This run uses the ASAP7 PDK with modified .lib files. The gates' delay, capacitance and power values were changed, so the results differ from those of the original ASAP7. The other PDK files (.lef, .gds, wire RC) are unchanged.

[config.mk]
export PLATFORM = asap7
export DESIGN_NAME = way_select_mux_pipe
export DESIGN_NICKNAME = d
export VERILOG_FILES = /design/src/rtl/way_select_mux_pipe.sv
export SDC_FILE = /design/constraint.sdc
export NUM_CORES = 1
export LEC_CHECK = 0
export BUFFER_PORTS_ARGS = -buffer_cell BUFx2_ASAP7_75t_R
export CAP_MARGIN = 15
export CORE_MARGIN = 3
export CORE_UTILIZATION = 49
export CORNER = WC
export CTS_CLUSTER_SIZE = 16
export DETAILED_ROUTE_END_ITERATION = 16
export GPL_ROUTABILITY_DRIVEN = 0
export PLACE_DENSITY = 0.81
export SETUP_SLACK_MARGIN = 30.0
export SLEW_MARGIN = 20
export SYNTH_ARGS = -nofsm -noshare
export SYNTH_HDL_FRONTEND = slang
export SYNTH_SLANG_ARGS = --single-unit
export TNS_END_PERCENT = 100
export WC_NLDM_LIB_FILES = /design/modified/asap7sc7p5t_AO_RVT_SS_nldm_211120.lib /design/modified/asap7sc7p5t_INVBUF_RVT_SS_nldm_220122.lib /design/modified/asap7sc7p5t_OA_RVT_SS_nldm_211120.lib /design/modified/asap7sc7p5t_SIMPLE_RVT_SS_nldm_211120.lib /design/modified/asap7sc7p5t_SEQ_RVT_SS_nldm_220123.lib
[constraint.sdc]
# times in ps, capacitances in fF
create_clock -name i_clk -period 760 [get_ports i_clk]
set_input_delay 0 -clock i_clk [delete_from_list [all_inputs] [get_ports i_clk]]
set_output_delay 0 -clock i_clk [all_outputs]
set_load 0.5 [all_outputs]
[src/rtl/way_select_mux_pipe.sv]
`default_nettype none
//============================================================================
// Module      : way_select_mux_pipe
// Description : Pipelined N-way select for the set-associative cache read
//               path. Picks the hitting way's data word from all way read
//               data using a per-way hit vector, and forwards it with a hit
//               flag and encoded way index through a registered output stage
//               backed by a 2-entry skid buffer (valid/ready on both sides).
// Revision    : 1.0 - initial release
//----------------------------------------------------------------------------
// Ports:
//   i_clk    in   1                 clock, rising edge
//   i_rst    in   1                 synchronous active-high reset
//   i_valid  in   1                 upstream request valid
//   o_ready  out  1                 request can be accepted this cycle
//   i_data   in   WAYS*DATA_WIDTH   way k at [k*DATA_WIDTH +: DATA_WIDTH]
//   i_sel    in   WAYS              per-way hit vector (one-hot or zero)
//   o_valid  out  1                 output beat valid
//   i_ready  in   1                 downstream accepts output beat
//   o_data   out  DATA_WIDTH        selected way data, zero on miss/error
//   o_hit    out  1                 exactly one select bit was set
//   o_way    out  WAY_BITS          index of lowest set select bit
//   o_err    out  1                 select vector was multi-hot
//
// Build option:
//   WAY_SEL_ONEHOT_CHECK_EN - when defined, multi-hot selects produce an
//   error beat (o_err=1, data/hit/way zeroed) and a saturating 8-bit error
//   beat counter r_err_cnt is kept. When undefined, o_err is tied low and
//   a multi-hot select ORs the selected ways together.
//============================================================================
module way_select_mux_pipe #(
    parameter int DATA_WIDTH = 32,
    parameter int WAYS       = 4,
    parameter int WAY_BITS   = $clog2(WAYS)
) (
    input  logic                       i_clk,
    input  logic                       i_rst,
    input  logic                       i_valid,
    output logic                       o_ready,
    input  logic [WAYS*DATA_WIDTH-1:0] i_data,
    input  logic [WAYS-1:0]            i_sel,
    output logic                       o_valid,
    input  logic                       i_ready,
    output logic [DATA_WIDTH-1:0]      o_data,
    output logic                       o_hit,
    output logic [WAY_BITS-1:0]        o_way,
    output logic                       o_err
);

    localparam int c_CNT_W = $clog2(WAYS + 1);
    localparam int c_RES_W = DATA_WIDTH + WAY_BITS + 2;

    // Occupancy of the output register + skid buffer.
    localparam logic [1:0] c_ST_EMPTY = 2'd0;
    localparam logic [1:0] c_ST_ONE   = 2'd1;
    localparam logic [1:0] c_ST_TWO   = 2'd2;

    logic [1:0]            r_state;
    logic [1:0]            w_state_nxt;
    logic                  r_ready;
    logic [c_RES_W-1:0]    r_out;
    logic [c_RES_W-1:0]    r_skid;

    logic [DATA_WIDTH-1:0] w_or_data;
    logic [c_CNT_W-1:0]    w_pop;
    logic [WAY_BITS-1:0]   w_low_way;
    logic                  w_multi;
    logic [DATA_WIDTH-1:0] w_data;
    logic                  w_hit;
    logic [WAY_BITS-1:0]   w_way;
    logic                  w_err;
    logic [c_RES_W-1:0]    w_res;

    logic                  w_accept;
    logic                  w_deliver;

    //------------------------------------------------------------------------
    // Select logic on the raw inputs
    //------------------------------------------------------------------------
    always_comb begin
        w_or_data = '0;
        w_pop     = '0;
        w_low_way = '0;
        for (int k = 0; k < WAYS; k++) begin
            w_or_data = w_or_data
                      | (i_data[k*DATA_WIDTH +: DATA_WIDTH] & {DATA_WIDTH{i_sel[k]}});
            w_pop     = w_pop + c_CNT_W'(i_sel[k]);
        end
        // Walk from the top so the lowest set bit wins.
        for (int k = WAYS - 1; k >= 0; k--) begin
            if (i_sel[k]) begin
                w_low_way = WAY_BITS'(k);
            end
        end
    end

    assign w_multi = (w_pop > c_CNT_W'(1));
    assign w_hit   = (w_pop == c_CNT_W'(1));

`ifdef WAY_SEL_ONEHOT_CHECK_EN
    assign w_err  = w_multi;
    assign w_data = w_multi ? '0 : w_or_data;
    assign w_way  = w_multi ? '0 : w_low_way;
`else
    // Multi-hot is passed through unchecked: OR of selected ways.
    assign w_err  = 1'b0;
    assign w_data = w_or_data;
    assign w_way  = w_low_way;
`endif

    assign w_res = {w_err, w_hit, w_way, w_data};

    //------------------------------------------------------------------------
    // Handshake and occupancy state machine
    //------------------------------------------------------------------------
    assign w_accept  = i_valid && r_ready;
    assign w_deliver = (r_state != c_ST_EMPTY) && i_ready;

    always_comb begin
        w_state_nxt = r_state;
        case (r_state)
            c_ST_EMPTY: begin
                if (w_accept) w_state_nxt = c_ST_ONE;
            end
            c_ST_ONE: begin
                if (w_accept && !w_deliver)      w_state_nxt = c_ST_TWO;
                else if (!w_accept && w_deliver) w_state_nxt = c_ST_EMPTY;
            end
            c_ST_TWO: begin
                if (w_deliver) w_state_nxt = c_ST_ONE;
            end
            default: w_state_nxt = c_ST_EMPTY;
        endcase
    end

    // Ready is registered from the next state, so it never depends on
    // i_ready combinationally and stays low for the whole reset.
    always_ff @(posedge i_clk) begin
        if (i_rst) begin
            r_state <= c_ST_EMPTY;
            r_ready <= 1'b0;
        end else begin
            r_state <= w_state_nxt;
            r_ready <= (w_state_nxt != c_ST_TWO);
        end
    end

    //------------------------------------------------------------------------
    // Output register and skid buffer
    //------------------------------------------------------------------------
    always_ff @(posedge i_clk) begin
        if (i_rst) begin
            r_out  <= '0;
            r_skid <= '0;
        end else begin
            case (r_state)
                c_ST_EMPTY: begin
                    if (w_accept) r_out <= w_res;
                end
                c_ST_ONE: begin
                    if (w_accept && w_deliver)  r_out  <= w_res;
                    else if (w_accept)          r_skid <= w_res;
                end
                c_ST_TWO: begin
                    if (w_deliver) r_out <= r_skid;
                end
                default: ;
            endcase
        end
    end

`ifdef WAY_SEL_ONEHOT_CHECK_EN
    // Sticky count of accepted error beats, saturating at 255.
    logic [7:0] r_err_cnt;

    always_ff @(posedge i_clk) begin
        if (i_rst) begin
            r_err_cnt <= '0;
        end else if (w_accept && w_err && (r_err_cnt != 8'hFF)) begin
            r_err_cnt <= r_err_cnt + 8'd1;
        end
    end
`endif

    assign o_ready = r_ready;
    assign o_valid = (r_state != c_ST_EMPTY);
    assign {o_err, o_hit, o_way, o_data} = r_out;

endmodule
`default_nettype wire

[asap7_excerpts/config.mk]
# From asap7/config.mk (excerpt)
# A value set with ?= is a default, which the design's own settings replace.
export DONT_USE_CELLS          = *x1p*_ASAP7* *xp*_ASAP7*
export DONT_USE_CELLS          += SDF* ICG*
export MIN_ROUTING_LAYER       ?= M2
export MIN_CLK_ROUTING_LAYER   ?= M4
export MAX_ROUTING_LAYER       ?= M7
[asap7_excerpts/tech.lef]
# From asap7/lef/asap7_tech_1x_201209.lef (excerpt)
LAYER M1
  TYPE ROUTING ;
  DIRECTION VERTICAL ;
  PITCH 0.036 ;
  WIDTH 0.018 ;
END M1
LAYER M2
  TYPE ROUTING ;
  DIRECTION HORIZONTAL ;
  WIDTH 0.018 ;
  PITCH 0.045 0.036 ;
END M2
LAYER M3
  TYPE ROUTING ;
  DIRECTION VERTICAL ;
  PITCH 0.036 ;
  WIDTH 0.018 ;
END M3
LAYER M4
  TYPE ROUTING ;
  DIRECTION HORIZONTAL ;
  PITCH 0.048 ;
  WIDTH 0.024 ;
END M4
LAYER M5
  TYPE ROUTING ;
  DIRECTION VERTICAL ;
  PITCH 0.048 ;
  WIDTH 0.024 ;
END M5
LAYER M6
  TYPE ROUTING ;
  DIRECTION HORIZONTAL ;
  PITCH 0.064 ;
  WIDTH 0.032 ;
END M6
LAYER M7
  TYPE ROUTING ;
  DIRECTION VERTICAL ;
  PITCH 0.064 ;
  WIDTH 0.032 ;
  TYPE ROUTING ;
  DIRECTION VERTICAL ;
END M7
# From asap7/lef/asap7sc7p5t_28_R_1x_220121a.lef (excerpt)
SITE asap7sc7p5t
  CLASS CORE ;
  SIZE 0.054 BY 0.270 ;
END asap7sc7p5t
[asap7_excerpts/setRC.tcl]
# From asap7/setRC.tcl (excerpt)
# Resistance in kohm and capacitance in fF, per um of wire. Final timing uses extracted values instead.
set_layer_rc -layer M2 -resistance 4.62311E-02 -capacitance 1.84542E-01
set_layer_rc -layer M3 -resistance 3.63251E-02 -capacitance 1.53955E-01
set_layer_rc -layer M4 -resistance 2.03083E-02 -capacitance 1.89434E-01
set_layer_rc -layer M5 -resistance 1.93005E-02 -capacitance 1.71593E-01
set_layer_rc -layer M6 -resistance 1.18619E-02 -capacitance 1.76146E-01
set_layer_rc -layer M7 -resistance 1.25311E-02 -capacitance 1.47030E-01
set_wire_rc -signal -resistance 3.23151E-02 -capacitance 1.73323E-01
set_wire_rc -clock -resistance 5.13971E-02 -capacitance 1.44549E-01
[asap7_excerpts/modified/cells.lib]
/* modified .lib (not the original values) */
/* An excerpt, not the whole library; the values are the modified ones that the flow read. Cells:
   for some kinds of gate, the type with the most total area after synthesis (run 1). Some cells of
   the worst setup path after layout (run 1) are included. Some of that path's arcs have their delay
   table, with only the index points near the path's slews and loads. Of an arc's conditions, only
   those that set its delay on the path are kept. The other tables are samples, cut to their first
   index points. All files have the units and conditions of the first. Everything else is left out.
   */
/* /design/modified/asap7sc7p5t_AO_RVT_SS_nldm_211120.lib (modified) */
library (asap7sc7p5t_AO_RVT_SS_nldm_211120) {
  delay_model : table_lookup;
  capacitive_load_unit (1,ff);
  leakage_power_unit : "1pW";
  time_unit : "1ps";
  voltage_unit : "1V";
  input_threshold_pct_fall : 50;
  input_threshold_pct_rise : 50;
  nom_voltage : 0.63;
  output_threshold_pct_fall : 50;
  output_threshold_pct_rise : 50;
  slew_lower_threshold_pct_fall : 10;
  slew_lower_threshold_pct_rise : 10;
  slew_upper_threshold_pct_fall : 90;
  slew_upper_threshold_pct_rise : 90;
  lu_table_template (delay_template_7x7_x1) {
    variable_1 : input_net_transition;
    variable_2 : total_output_net_capacitance;
  }
  power_lut_template (power_template_7x7_x1) {
    variable_1 : input_transition_time;
    variable_2 : total_output_net_capacitance;
  }
  cell (AO221x1_ASAP7_75t_R) {
    area : 0.1458;
    leakage_power () {
      value : 4254.26;
    }
    pin (Y) {
      direction : output;
      function : "(A1 * A2) + (B1 * B2) + (C)";
      timing () {
        related_pin : "A1";
        timing_sense : positive_unate;
        timing_type : combinational;
        cell_rise (delay_template_7x7_x1) {
          index_1 ("5, 10, 20");
          index_2 ("0.72, 1.44, 2.88");
          values ( \
            "32.6437, 37.7635, 46.6809", \
            "33.9203, 39.0513, 47.9763", \
            "36.7104, 41.8346, 50.7497" \
          );
        }
      }
      internal_power () {
        related_pin : "C";
        when : "(!A1 * !A2 * !B1 * !B2)";
        rise_power (power_template_7x7_x1) {
          index_1 ("5, 10, 20");
          index_2 ("0.72, 1.44, 2.88");
          values ( \
            "0.0836102, 0.086495, 0.0890807", \
            "0.0822824, 0.085239, 0.0879219", \
            "0.0792124, 0.0816957, 0.0843098" \
          );
        }
      }
    }
    pin (A1) {
      direction : input;
      capacitance : 0.36721;
    }
    pin (A2) {
      direction : input;
      capacitance : 0.339921;
    }
    pin (B1) {
      direction : input;
      capacitance : 0.406271;
    }
    pin (B2) {
      direction : input;
      capacitance : 0.378891;
    }
    pin (C) {
      direction : input;
      capacitance : 0.376232;
    }
  }
}
/* /design/modified/asap7sc7p5t_INVBUF_RVT_SS_nldm_220122.lib (modified) */
library (asap7sc7p5t_INVBUF_RVT_SS_nldm_211120) {
  lu_table_template (delay_template_7x7_x1) {
    variable_1 : input_net_transition;
    variable_2 : total_output_net_capacitance;
  }
  cell (BUFx2_ASAP7_75t_R) {
    area : 0.0729;
    leakage_power () {
      value : 4243.28;
    }
    pin (Y) {
      direction : output;
      function : "A";
    }
    pin (A) {
      direction : input;
      capacitance : 0.612865;
    }
  }
  cell (BUFx6f_ASAP7_75t_R) {
    area : 0.1458;
    pin (Y) {
      direction : output;
      function : "A";
      timing () {
        related_pin : "A";
        timing_sense : positive_unate;
        timing_type : combinational;
        cell_fall (delay_template_7x7_x1) {
          index_1 ("160, 320");
          index_2 ("23.04, 46.08");
          values ( \
            "78.5936, 97.4739", \
            "97.0714, 116.2" \
          );
        }
      }
    }
    pin (A) {
      direction : input;
      capacitance : 1.35428;
    }
  }
  cell (INVx1_ASAP7_75t_R) {
    area : 0.04374;
    leakage_power () {
      value : 1230.45;
    }
    pin (Y) {
      direction : output;
      function : "!A";
    }
    pin (A) {
      direction : input;
      capacitance : 0.688732;
    }
  }
  cell (INVx3_ASAP7_75t_R) {
    area : 0.0729;
    pin (Y) {
      direction : output;
      function : "!A";
      timing () {
        related_pin : "A";
        timing_sense : negative_unate;
        timing_type : combinational;
        cell_fall (delay_template_7x7_x1) {
          index_1 ("80, 160, 320");
          index_2 ("2.88, 5.76");
          values ( \
            "28.6574, 39.2549", \
            "38.8374, 53.6809", \
            "52.4581, 73.0056" \
          );
        }
      }
    }
    pin (A) {
      direction : input;
      capacitance : 1.95418;
    }
  }
}
/* /design/modified/asap7sc7p5t_OA_RVT_SS_nldm_211120.lib (modified) */
library (asap7sc7p5t_OA_RVT_SS_nldm_211120) {
  lu_table_template (delay_template_7x7_x1) {
    variable_1 : input_net_transition;
    variable_2 : total_output_net_capacitance;
  }
  cell (OA211x2_ASAP7_75t_R) {
    area : 0.11664;
    leakage_power () {
      value : 4422.1;
    }
    pin (Y) {
      direction : output;
      function : "(A1 * B * C) + (A2 * B * C)";
      timing () {
        related_pin : "B";
        timing_sense : positive_unate;
        timing_type : combinational;
        when : "(A1 * !A2 * C)";
        cell_rise (delay_template_7x7_x1) {
          index_1 ("20, 40");
          index_2 ("1.44, 2.88, 5.76");
          values ( \
            "40.7564, 46.9464, 57.3294", \
            "45.6807, 51.8516, 62.2254" \
          );
        }
      }
    }
    pin (A1) {
      direction : input;
      capacitance : 0.488719;
    }
    pin (A2) {
      direction : input;
      capacitance : 0.519915;
    }
    pin (B) {
      direction : input;
      capacitance : 0.394137;
    }
    pin (C) {
      direction : input;
      capacitance : 0.405168;
    }
  }
}
/* /design/modified/asap7sc7p5t_SIMPLE_RVT_SS_nldm_211120.lib (modified) */
library (asap7sc7p5t_SIMPLE_RVT_SS_nldm_211120) {
  lu_table_template (delay_template_7x7_x1) {
    variable_1 : input_net_transition;
    variable_2 : total_output_net_capacitance;
  }
  power_lut_template (power_template_7x7_x1) {
    variable_1 : input_transition_time;
    variable_2 : total_output_net_capacitance;
  }
  cell (AND3x1_ASAP7_75t_R) {
    area : 0.08748;
    leakage_power () {
      value : 3663.95;
    }
    pin (Y) {
      direction : output;
      function : "(A * B * C)";
      timing () {
        related_pin : "A";
        timing_sense : positive_unate;
        timing_type : combinational;
        cell_rise (delay_template_7x7_x1) {
          index_1 ("5, 10, 20");
          index_2 ("0.72, 1.44, 2.88");
          values ( \
            "30.7448, 36.3378, 46.0407", \
            "31.9054, 37.4653, 47.196", \
            "34.5656, 40.1419, 49.8657" \
          );
        }
      }
    }
    pin (A) {
      direction : input;
      capacitance : 0.510261;
    }
    pin (B) {
      direction : input;
      capacitance : 0.475354;
    }
    pin (C) {
      direction : input;
      capacitance : 0.474619;
    }
  }
  cell (NAND2x1_ASAP7_75t_R) {
    area : 0.08748;
    leakage_power () {
      value : 2417.16;
    }
    pin (Y) {
      direction : output;
      function : "(!A) + (!B)";
      timing () {
        related_pin : "B";
        timing_sense : negative_unate;
        timing_type : combinational;
        cell_rise (delay_template_7x7_x1) {
          index_1 ("40, 80, 160");
          index_2 ("0.72, 1.44");
          values ( \
            "19.8707, 25.2734", \
            "26.4649, 33.8085", \
            "35.4938, 45.6451" \
          );
        }
      }
      internal_power () {
        related_pin : "B";
        rise_power (power_template_7x7_x1) {
          index_1 ("5, 10, 20");
          index_2 ("0.72, 1.44, 2.88");
          values ( \
            "0.131609, 0.135725, 0.13872", \
            "0.126204, 0.131358, 0.134928", \
            "0.122006, 0.124787, 0.129991" \
          );
        }
      }
    }
    pin (A) {
      direction : input;
      capacitance : 0.980393;
    }
    pin (B) {
      direction : input;
      capacitance : 0.979911;
    }
  }
  cell (NOR2x1_ASAP7_75t_R) {
    area : 0.08748;
    leakage_power () {
      value : 2069.37;
    }
    pin (Y) {
      direction : output;
      function : "(!A * !B)";
      timing () {
        related_pin : "A";
        timing_sense : negative_unate;
        timing_type : combinational;
        cell_rise (delay_template_7x7_x1) {
          index_1 ("5, 10");
          index_2 ("0.72, 1.44, 2.88");
          values ( \
            "13.8053, 18.4089, 27.5156", \
            "15.421, 20.0588, 29.2029" \
          );
        }
      }
    }
    pin (A) {
      direction : input;
      capacitance : 0.968411;
    }
    pin (B) {
      direction : input;
      capacitance : 0.984324;
    }
  }
  cell (OR2x2_ASAP7_75t_R) {
    area : 0.08748;
    leakage_power () {
      value : 3449.74;
    }
    pin (Y) {
      direction : output;
      function : "(A) + (B)";
    }
    pin (A) {
      direction : input;
      capacitance : 0.41627;
    }
    pin (B) {
      direction : input;
      capacitance : 0.428402;
    }
  }
  cell (OR5x1_ASAP7_75t_R) {
    area : 0.11664;
    pin (Y) {
      direction : output;
      function : "(A) + (B) + (C) + (D) + (E)";
      timing () {
        related_pin : "C";
        timing_sense : positive_unate;
        timing_type : combinational;
        cell_fall (delay_template_7x7_x1) {
          index_1 ("40, 80, 160");
          index_2 ("5.76, 11.52, 23.04, 46.08");
          values ( \
            "90.0721, 115.422, 162.275, 253.875", \
            "95.3898, 120.793, 167.651, 259.25", \
            "104.015, 129.976, 177.009, 268.63" \
          );
        }
      }
    }
    pin (A) {
      direction : input;
      capacitance : 0.425091;
    }
    pin (B) {
      direction : input;
      capacitance : 0.38257;
    }
    pin (C) {
      direction : input;
      capacitance : 0.381211;
    }
    pin (D) {
      direction : input;
      capacitance : 0.382337;
    }
    pin (E) {
      direction : input;
      capacitance : 0.41507;
    }
  }
  cell (TIELOx1_ASAP7_75t_R) {
    area : 0.04374;
    leakage_power () {
      value : 3.55726;
    }
    pin (L) {
      direction : output;
      function : "0";
    }
  }
  cell (XNOR2x2_ASAP7_75t_R) {
    area : 0.16038;
    leakage_power () {
      value : 7839.1;
    }
    pin (Y) {
      direction : output;
      function : "(A * B) + (!A * !B)";
      timing () {
        related_pin : "A";
        timing_sense : positive_unate;
        timing_type : combinational;
        when : "B";
        cell_rise (delay_template_7x7_x1) {
          index_1 ("5, 10, 20");
          index_2 ("1.44, 2.88");
          values ( \
            "25.1362, 29.7751", \
            "26.1794, 30.8199", \
            "28.2354, 32.8674" \
          );
        }
      }
    }
    pin (A) {
      direction : input;
      capacitance : 1.09165;
    }
    pin (B) {
      direction : input;
      capacitance : 1.03914;
    }
  }
}
/* /design/modified/asap7sc7p5t_SEQ_RVT_SS_nldm_220123.lib (modified) */
library (asap7sc7p5t_SEQ_RVT_SS_nldm_220123) {
  lu_table_template (delay_template_7x7) {
    variable_1 : input_net_transition;
    variable_2 : total_output_net_capacitance;
  }
  power_lut_template (passive_power_template_7x1) {
    variable_1 : input_transition_time;
  }
  cell (DFFHQNx1_ASAP7_75t_R) {
    area : 0.2916;
    leakage_power () {
      value : 6390.93;
    }
    pin (QN) {
      direction : output;
      function : "IQN";
      timing () {
        related_pin : "CLK";
        timing_sense : non_unate;
        timing_type : rising_edge;
        cell_rise (delay_template_7x7) {
          index_1 ("10, 20, 40");
          index_2 ("2.88, 5.76, 11.52");
          values ( \
            "85.4032, 105.244, 140.966", \
            "88.8536, 108.703, 144.417", \
            "95.2436, 115.089, 150.808" \
          );
        }
      }
    }
    pin (CLK) {
      direction : input;
      capacitance : 0.415373;
      internal_power () {
        when : "(!D * !QN)";
        fall_power (passive_power_template_7x1) {
          index_1 ("5, 10");
          values ( \
            "0.424224, 0.422247" \
          );
        }
      }
    }
    pin (D) {
      direction : input;
      capacitance : 0.487995;
    }
    ff (IQN,IQNN) {
      clocked_on : "CLK";
      next_state : "!D";
    }
  }
}
(results with the modified .lib)
# The excerpt's cells in the synthesized netlist (run 1)
[synth_cell_usage] lib_cell="DFFHQNx1" count=73 area_um2=21.287
[synth_cell_usage] lib_cell="NAND2x1" count=69 area_um2=6.036
[synth_cell_usage] lib_cell="AO221x1" count=32 area_um2=4.666
[synth_cell_usage] lib_cell="BUFx2" count=58 area_um2=4.228
[synth_cell_usage] lib_cell="OA211x2" count=35 area_um2=4.082
[synth_cell_usage] lib_cell="OR2x2" count=32 area_um2=2.799
[synth_cell_usage] lib_cell="INVx1" count=42 area_um2=1.837
[synth_cell_usage] lib_cell="BUFx6f" count=4 area_um2=0.583
[synth_cell_usage] lib_cell="AND3x1" count=5 area_um2=0.437
[synth_cell_usage] lib_cell="NOR2x1" count=3 area_um2=0.262
[synth_cell_usage] lib_cell="XNOR2x2" count=1 area_um2=0.160
[synth_cell_usage] lib_cell="INVx3" count=2 area_um2=0.146
[synth_cell_usage] lib_cell="OR5x1" count=1 area_um2=0.117
[synth_cell_usage] lib_cell="TIELOx1" count=1 area_um2=0.044
[synth_cell_usage] lib_cell="types not in the excerpt (18)" count=104 area_um2=12.568
[synth_cell_usage] lib_cell="all cells" count=462 area_um2=59.253

# Slew, load and delay along the final worst setup path (run 1)
# Extracted parasitics: loads include the wires, and delays are computed at the effective capacitance, not at the whole load.
[layout_launch] path_type="register -> register" launch_clk_at_ps=92.1
[layout_path_arcs] lib_cell="DFFHQNx1" pins="CLK->QN" edges="rise->rise" wire_delay_in_ps=0.0 input_transition_ps=35.7 load_cap_fF=8.13 arc_delay_ps=127.9 t_out_ps=220.0
[layout_path_arcs] lib_cell="INVx3" pins="A->Y" edges="rise->fall" wire_delay_in_ps=1.1 input_transition_ps=126.3 load_cap_fF=4.21 arc_delay_ps=40.5 t_out_ps=261.6
[layout_path_arcs] lib_cell="OR5x1" pins="C->Y" edges="fall->fall" wire_delay_in_ps=0.2 input_transition_ps=47.2 load_cap_fF=18.16 arc_delay_ps=139.6 t_out_ps=401.4
[layout_path_arcs] lib_cell="BUFx6f" pins="A->Y" edges="fall->fall" wire_delay_in_ps=7.1 input_transition_ps=175.6 load_cap_fF=45.26 arc_delay_ps=85.4 t_out_ps=493.9
[layout_path_arcs] lib_cell="NAND2x1" pins="B->Y" edges="fall->rise" wire_delay_in_ps=23.5 input_transition_ps=120.4 load_cap_fF=0.59 arc_delay_ps=29.4 t_out_ps=546.8
[layout_path_arcs] lib_cell="OA211x2" pins="B->Y" edges="rise->rise" wire_delay_in_ps=0.0 input_transition_ps=33.3 load_cap_fF=0.64 arc_delay_ps=40.6 t_out_ps=587.4
[layout_path_end] t_arrival_ps=587.5 t_required_ps=832.2 path_slack_ps=244.8

(results with the modified .lib)
==> results.json, run 1 <==
{
  "rr_startpoint": "r_state[1]",
  "grt_pass1_wl_um": 2660,
  "pre_cts_slack_ps": 256,
  "finalHoldViolCount": 0,
  "path_clk_slew_ps": 36,
  "clkSinkCount": 73,
  "layout_commonest_cell": "BUFx2",
  "critical_path_class": "reg -> reg",
  "via_per_inst": 7.21,
  "yosys_warnings": 1,
  "syn_to_final_growth_pct": 29.7,
  "synth_area_leader_cell": "DFFHQNx1",
  "start_util": 0.513,
  "crit_end": "r_skid[12]",
  "synth_top_area_frac": 0.359,
  "io_buffers": 172,
  "cts-root-buf": "BUFx4",
  "synthTopCellsByArea": "DFFHQNx1, NAND2x1, AO221x1",
  "status": "complete, no violations",
  "crit_path_end_kind": "register",
  "drc": 0,
  "postRouteAntennaNets": 0,
  "critPathMaxFanout": 51,
  "rsz0062_at_grt": "false",
  "finalClockSkew_ps": 7.24,
  "ys_ff_latch": 73,
  "period_share": 0.678,
  "insertion_delay_ps": 92,
  "reg2reg_to": "r_skid[12]",
  "postLayoutCellArea_sq_um": 76.9,
  "cts_buffers": 9,
  "crit_path_start_kind": "register",
  "period_needed_ps": 515,
  "holdWs_ps": 4.91,
  "crit_path_max_incr_delay_ps": 140,
  "syn_area_per_cell_sq_um": 0.128,
  "p_per_area_nw_per_um2": 2560,
  "ff2ff_setup_slack_ps": 245,
  "grt_pass1_vias": 5121,
  "coreArea_sq_um": 115,
  "grt_max_degree": 52,
  "synth_area_sq_um": 59.3,
  "synth_fp_nets": 598,
  "synth_seq_area_share": 0.359,
  "final_cell_mix": "BUFx2, DFFHQNx1, NAND2x1, INVx1, OA211x2",
  "worstPathArrival_ps": 587,
  "num_io_pins": 174,
  "place_area_sq_um": 68.7,
  "path_cells": "INVx3 -> OR5x1 -> BUFx6f -> NAND2x1 -> OA211x2",
  "max_clock_freq_mhz": 1940,
  "syn-instance-count": 462,
  "fp.dieH_um": 17.0,
  "dpl.hpwl_um": 1360,
  "critical-path-slowest-cell": "OR5x1",
  "critPathLaunch": "r_state[1]",
  "firstDrtPassIters": 4,
  "cts_buffer_depth": 2,
  "die_w_um": 17.0,
  "h-tree-depth": 3,
  "drive_gt1_frac": 0.541,
  "routedWlPerCell_um": 2.49,
  "cp.required_ps": 832,
  "worst_pin_slew_ps": 231,
  "worst_slack_ps": 245,
  "ctsHoldBuffers": 74,
  "ys_types": 32,
  "hold_depth": 4,
  "cap_violations": 0,
  "grt_overflow_total": 0,
  "grtUsageTotal": 0.0732,
  "final_nets": 797,
  "slew_violations": 0,
  "setup_violations": 0,
  "peakVddDrop_uv": 1350,
  "initialDrtViolationCount": 181,
  "reg2regPathDepth": 5,
  "cts_tree": "done",
  "cts_post_setup_buffers_inserted": 0,
  "setup-tns-final_ps": 0,
  "diodes": 0,
  "drt_wl_total_um": 1860,
  "hold_path.class": "in -> reg",
  "dieArea_sq_um": 289,
  "ctsResizeCount": 0,
  "total_leakage_power_nw": 1990,
  "vias": 5367,
  "slew_headroom": 0.277,
  "placementRows": 39
}
[cell families after synthesis]
| group | synth area share |
|---|---|
| AO/OA/AOI/OAI | 0.319 |
| AND/OR/NAND/NOR | 0.190 |
| buffers and inverters | 0.129 |
| flip-flops | 0.359 |
| XOR/XNOR | 0.00271 |
| other | 0.000738 |
[metal layers]
layer	vias up	global-route usage	wire length [um]
M3	428	0.136	827
M2	2699	0.119	480
M1	2050	-	-
M7	-	0	0
M6	0	0	0
M4	188	0.0363	229
M5	2	0.0736	318
[layout make-up]
type / count / area (sq um)
clock buffer: 11 / 1.44
tap: 78 / 2.27
tie: 1 / 0.0437
clock inverter: 5 / 0.350
multi-input combinational: 273 / 30.3
inverter: 44 / 2.00
sequential: 73 / 21.3
fill: 623 / 38.5
timing repair buffer: 259 / 19.2
[state kept, by name, indices dropped and copies added (netlist names)]
| signal | flops |
|---|---|
| o_ready | 1 |
| r_out | 35 |
| r_skid | 35 |
| r_state | 2 |
[per-stage QoR]
stage / utilization / power [mW] / cells
after CTS: 0.657 / 0.197 / 733
after floorplan: - / 0.127 / 462
after global placement: 0.595 / 0.138 / 643
after detailed placement: 0.595 / 0.139 / 643
final: 0.666 / 0.197 / 744
after global routing: 0.666 / 0.203 / 744
[power breakdown]
group / internal (mW) / total, mW / switching (mW)
combinational: 0.0261 / 0.0471 / 0.0194
clock: 0.0238 / 0.0555 / 0.0316
sequential: 0.0913 / 0.0943 / 0.00258
[worst min path at each step]
stage | from | to
after floorplan | i_rst | r_out[33]
after global placement | i_rst | r_out[33]
after detailed placement | i_rst | r_out[33]
after CTS | i_data[108] | r_out[12]
after global routing | i_data[109] | r_out[13]
final | i_data[94] | r_out[30]
[worst max-delay path, delay by kind of cell, from the launching register on]
| kind | cells | cell delay, ps |
|---|---|---|
| simple gates | 2 | 169 |
| flops | 1 | 128 |
| buf+inv | 2 | 126 |
| compound gates | 1 | 41 |
[cells in the mapped netlist]
library cell   n
AND3x2         1
NAND2x1       69
BUFx6f         4
OR5x1          1
AO32x1        33
NOR2x1         3
XNOR2x2        1
AO22x1        32
AND3x1         5
DFFHQNx1      73
BUFx2         58
NAND2x2        1
OA211x2       35
AO221x1       32
AND4x2         2
TIELOx1        1
AO21x1         1
AOI21x1        2
INVx3          2
AOI221x1       1
AND2x2         2
INVx1         42
AND4x1         2
BUFx3          7
OA33x2         1
AOI211x1       2
OR2x2         32
OA31x2         3
OR3x1          6
OA21x2         4
OR4x1          2
BUFx4f         2
Power figures use the tool's default switching activity.
==> run 2: changes to the inputs <==
CORE_UTILIZATION = 46   (was 49)
PLACE_DENSITY = 0.79   (was 0.81)
clock period = 470 ps   (was 760 ps; I/O delays follow)
(results with the modified .lib)
==> run 2 against run 1 <==
Against the previous run: utilization shrank 5.5 points; total power grew 53%; sequential cell count is the same; sequential power grew 61%; global-route usage shrank 0.15 points; setup slack lost 190 ps; final cell count grew 0.40%; combinational power grew 60%; clock power grew 34%; non-clock buffer count is the same; first-iteration DRC count grew 12%; via count shrank 1.3%; largest power group unchanged.
==> results.json, run 2 (synthesis gave the netlist of run 1 again) <==
{
  "status": "complete, no violations",
  "n_fill_cell": 614,
  "drc": 0,
  "grt_max_degree": 71,
  "crit_path_max_incr_delay_ps": 124,
  "critPathTopFamily": "compound AO/OA/AOI/OAI gates",
  "dpl.hpwl_um": 1370,
  "postRouteAntennaNets": 0,
  "fin_cells": 747,
  "slew_violations": 0,
  "routedWlPerCell_um": 2.52,
  "critical-path-slowest-cell": "DFFHQNx1",
  "path_cells": "INVx3 -> AND3x1 -> OA31x2 -> AO32x1",
  "worstPathArrival_ps": 489,
  "die_w_um": 17.3,
  "critPathMaxFanout": 32,
  "start_util": 0.474,
  "regArea_sq_um": 21.3,
  "reg2regPathDepth": 4,
  "worst_slack_ps": 53.4,
  "grt_overflow_total": 0,
  "grt_pass1_wl_um": 2730,
  "fp.dieH_um": 17.3,
  "clkSinkCount": 73,
  "ctsResizeCount": 0,
  "pre_cts_slack_ps": 63.0,
  "crit_path_start_kind": "register",
  "layout_commonest_cell": "BUFx2",
  "final_nets": 797,
  "initialDrtViolationCount": 203,
  "cts-root-buf": "BUFx4",
  "max_clock_freq_mhz": 2400,
  "p_per_area_nw_per_um2": 3950,
  "placementRows": 41,
  "final_cell_mix": "BUFx2, DFFHQNx1, NAND2x1, INVx1, OA211x2",
  "vias": 5295,
  "io_buffers": 172,
  "critical_path_class": "reg -> reg",
  "dp_cells": 649,
  "cp.required_ps": 543,
  "coreArea_sq_um": 125,
  "h-tree-depth": 3,
  "dieArea_sq_um": 301,
  "via_per_inst": 7.09,
  "drive_gt1_frac": 0.540,
  "multi_input_area_sq_um": 30.3,
  "worst-path-buf-inv": 1,
  "setup-tns-final_ps": 0,
  "path_clk_slew_ps": 32,
  "ff2ff_setup_slack_ps": 53,
  "hold_path.class": "in -> reg",
  "finalHoldViolCount": 0,
  "rr_startpoint": "r_state[1]",
  "reg2reg_to": "r_out[6]",
  "syn_to_final_growth_pct": 28.9,
  "firstDrtPassIters": 4,
  "cts_buffers": 9,
  "hold_end": "r_out[32]",
  "period_share": 0.886,
  "crit_path_end_kind": "register",
  "drt_wl_total_um": 1880,
  "grtUsageTotal": 0.0717,
  "cap_violations": 0,
  "grt_pass1_vias": 5115,
  "insertion_delay_ps": 93,
  "holdWs_ps": 2.63,
  "period_needed_ps": 417,
  "setup_violations": 0,
  "power_mw": 0.302,
  "hold_depth": 5,
  "total_leakage_power_nw": 1940,
  "peakVddDrop_uv": 3130,
  "place_area_sq_um": 69.0,
  "num_io_pins": 174,
  "postLayoutCellArea_sq_um": 76.4,
  "final_util": 0.612,
  "cts_tree": "done",
  "finalClockSkew_ps": 5.60,
  "rsz0062_at_grt": "false",
  "min-delay-start": "i_rst",
  "cts_buffer_depth": 2,
  "worst_pin_slew_ps": 179,
  "slew_headroom": 0.440,
  "diodes": 0,
  "largest_registers": "r_out: 35 flops, r_skid: 35 flops, r_state: 2 flops"
}
==> run 2: cell types whose count changed in the layout (fill, tap and decap cells not counted) <==
| cell | change |
|---|---|
| BUFx2 | +2 |
| BUFx24 | -1 |
| BUFx3 | +3 |
| BUFx5 | -1 |
| BUFx6f | -2 |
| INVx2 | +1 |
| INVx3 | -3 |
==> run 2: report_power, final <==
group	internal (mW)	switching, mW
Sequential	0.148	0.00414
Clock	0.0270	0.0472
Combinational	0.0423	0.0316
Total	0.217	0.0829
==> run 2: how the worst max path moves through the flow <==
stage	to	from	slack, ps	cells past startpoint
2_1_floorplan	r_out[10]	r_state[1]	90	6
3_3_place_gp	r_out[12]	r_state[1]	71	4
3_5_place_dp	r_out[16]	r_state[1]	63	4
4_1_cts	r_out[17]	r_state[1]	58	4
5_1_grt	r_out[22]	r_state[0]	40	4
6_report	r_out[6]	r_state[1]	53	4
==> run 2: tightest hold or removal path, cell delays in order <==
cell and delay [ps]:
BUFx2 19, BUFx2 23, BUFx2 27, BUFx2 30, AOI221x1 16
==> run 2: final cells by class <==
type,instances,share of cell area
timing repair buffer,259,0.249
multi-input combinational,273,0.396
sequential,73,0.279
inverter,44,0.0261
tie,1,0.000573
tap,82,0.0313
clock inverter,3,0.00248
clock buffer,12,0.0153
==> run 2: what timing repair did <==
| action | in CTS | in global routing |
|---|---|---|
| setup buffers | 0 | 0 |
| hold endpoints to repair | 56 | 12 |
| hold buffers | 71 | 12 |
| endpoints found under the setup margin | 0 | 0 |
==> run 2: layer usage <==
layer,track usage,vias to the layer above,wire length (um)
M1,-,2049,-
M2,0.117,2644,500
M3,0.130,437,812
M4,0.0434,165,270
M5,0.0679,0,298
M6,0,0,0
M7,0,-,0
==> run 3: changes to the inputs <==
CORE_UTILIZATION = 30   (was 46)
PLACE_DENSITY = 0.57   (was 0.79)
(results with the modified .lib)
==> run 3 against run 2 <==
Against the previous run: combinational power up 0.9%; clock power is 3% higher; die area rose by 34%; sequential cell count is the same; design area up 1.5%; via count decreased by 0.57%; register-to-register slack worse by 6 ps; critical endpoint is now r_out[27]; largest cell class unchanged; sequential share of layout area shrank 0.41 points; maximum frequency decreased by 1.5%.
==> results.json, run 3 (synthesis gave the netlist of run 1 again) <==
{
  "dr_wl_m4_um": 214,
  "peakVddDrop_uv": 1190,
  "drc": 0,
  "die_w_um": 20.1,
  "cts_buffer_depth": 2,
  "regArea_sq_um": 21.3,
  "holdWs_ps": 6.96,
  "clkSinkCount": 73,
  "firstDrtPassIters": 4,
  "via_per_inst": 6.79,
  "path_cells": "INVx1 -> OR3x1 -> AND4x2 -> AO32x1",
  "grt_max_degree": 41,
  "cap_violations": 0,
  "grt_pass1_wl_um": 2830,
  "critical_path_class": "reg -> reg",
  "slew_headroom": 0.419,
  "cp.required_ps": 543,
  "hold_path.class": "in -> reg",
  "wl_m2_um": 572,
  "finalClockSkew_ps": 6.02,
  "slew_violations": 0,
  "period_share": 0.900,
  "crit_path_start_kind": "register",
  "worst_slack_ps": 47.1,
  "worstPathArrival_ps": 496,
  "routedWlPerCell_um": 2.51,
  "syn_to_final_growth_pct": 30.9,
  "worst_pin_slew_ps": 186,
  "drive_gt1_frac": 0.547,
  "dpl.hpwl_um": 1480,
  "postRouteAntennaNets": 0,
  "cts_post_setup_buffers_inserted": 0,
  "finalHoldViolCount": 0,
  "pre_cts_slack_ps": 54.4,
  "grt_pass1_vias": 5073,
  "fin_cells": 775,
  "worst-path-buf-inv": 1,
  "start_util": 0.308,
  "period_needed_ps": 423,
  "diodes": 0,
  "grt_overflow_total": 0,
  "h-tree-depth": 3,
  "insertion_delay_ps": 94,
  "dp_cells": 670,
  "status": "complete, no violations",
  "largest_registers": "r_out: 35 flops, r_skid: 35 flops, r_state: 2 flops",
  "io_buffers": 172,
  "critPathTopFamily": "simple AND/OR/NAND/NOR gates",
  "final_cell_mix": "BUFx2, DFFHQNx1, NAND2x1, INVx1, OA211x2",
  "placementRows": 51,
  "cts-root-buf": "BUFx4",
  "path_clk_slew_ps": 34,
  "num_io_pins": 174,
  "cts_buffers": 9,
  "crit_path_end_kind": "register",
  "vias": 5265,
  "p_per_area_nw_per_um2": 3930,
  "rsz0062_at_grt": "false",
  "critPathMaxFanout": 32,
  "wl_m3_um": 845,
  "multi_input_area_sq_um": 30.3,
  "total_leakage_power_nw": 1960,
  "layout_commonest_cell": "BUFx2",
  "crit_path_max_incr_delay_ps": 120,
  "setup-tns-final_ps": 0,
  "dieArea_sq_um": 402,
  "initialDrtViolationCount": 191,
  "cts_tree": "done",
  "coreArea_sq_um": 193,
  "n_fill_cell": 991,
  "critical-path-slowest-cell": "DFFHQNx1",
  "grtUsageTotal": 0.0564,
  "setup_violations": 0,
  "max_clock_freq_mhz": 2360,
  "final_nets": 805,
  "fp.dieH_um": 20.1,
  "drt_wl_total_um": 1950
}
## run 3: cell types whose count changed in the layout (fill, tap and decap cells not counted), sizes merged
cell / before / now
INV: 47 / 49
BUF: 271 / 277
## run 3: layout make-up
class,count,area share
Clock buffer,10,0.0130
Clock inverter,5,0.00470
Inverter,44,0.0257
Multi-Input combinational cell,273,0.390
Sequential cell,73,0.275
Tap cell,102,0.0383
Tie cell,1,0.000564
Timing Repair Buffer,267,0.253
## run 3: routing by layer
| metal | vias up | global-route usage |
|---|---|---|
| M3 | 399 | 0.103 |
| M7 | - | 0 |
| M2 | 2646 | 0.0933 |
| M1 | 2065 | - |
| M6 | 0 | 0 |
| M5 | 2 | 0.0535 |
| M4 | 153 | 0.0303 |
## run 3: final timing paths
check | startpoint | endpoint | slack [ps] | cells after the start
setup / recovery | r_state[0] | r_out[27] | 47 | 4
hold / removal | i_data[99] | r_out[3] | 7 | 4
setup reg to reg | r_state[0] | r_out[27] | 47 | 4
hold reg to reg | r_out[32] | r_out[32] | 80 | 1
## run 3: timing repair
item,4_1_cts,5_1_grt
hold buffers,78,12
setup endpoints to repair,0,4
resized for setup,0,1
hold endpoints to repair,70,12
## run 3: power by group
| part | internal, mW | total, mW | switching [mW] |
|---|---|---|---|
| clock network | 0.0258 | 0.0762 | 0.0503 |
| logic | 0.0428 | 0.0761 | 0.0318 |
| registers | 0.148 | 0.152 | 0.00412 |
## run 3: metrics by stage
stage               instance area [sq um]   util  power, mW
global route                         77.6  0.403      0.317
finish                               77.6  0.403      0.305
detailed placement                   69.6  0.362      0.224
global placement                     69.6  0.362      0.223
CTS                                  76.7  0.398      0.307
floorplan                            59.3      -      0.205
## run 3: worst min-delay path, delay by kind of cell
| kind | cells | cell delay [ps] |
|---|---|---|
| and+or+nand+nor | 1 | 29 |
| buffers and inverters | 1 | 22 |
| AOI/OAI and AO/OA | 2 | 72 |
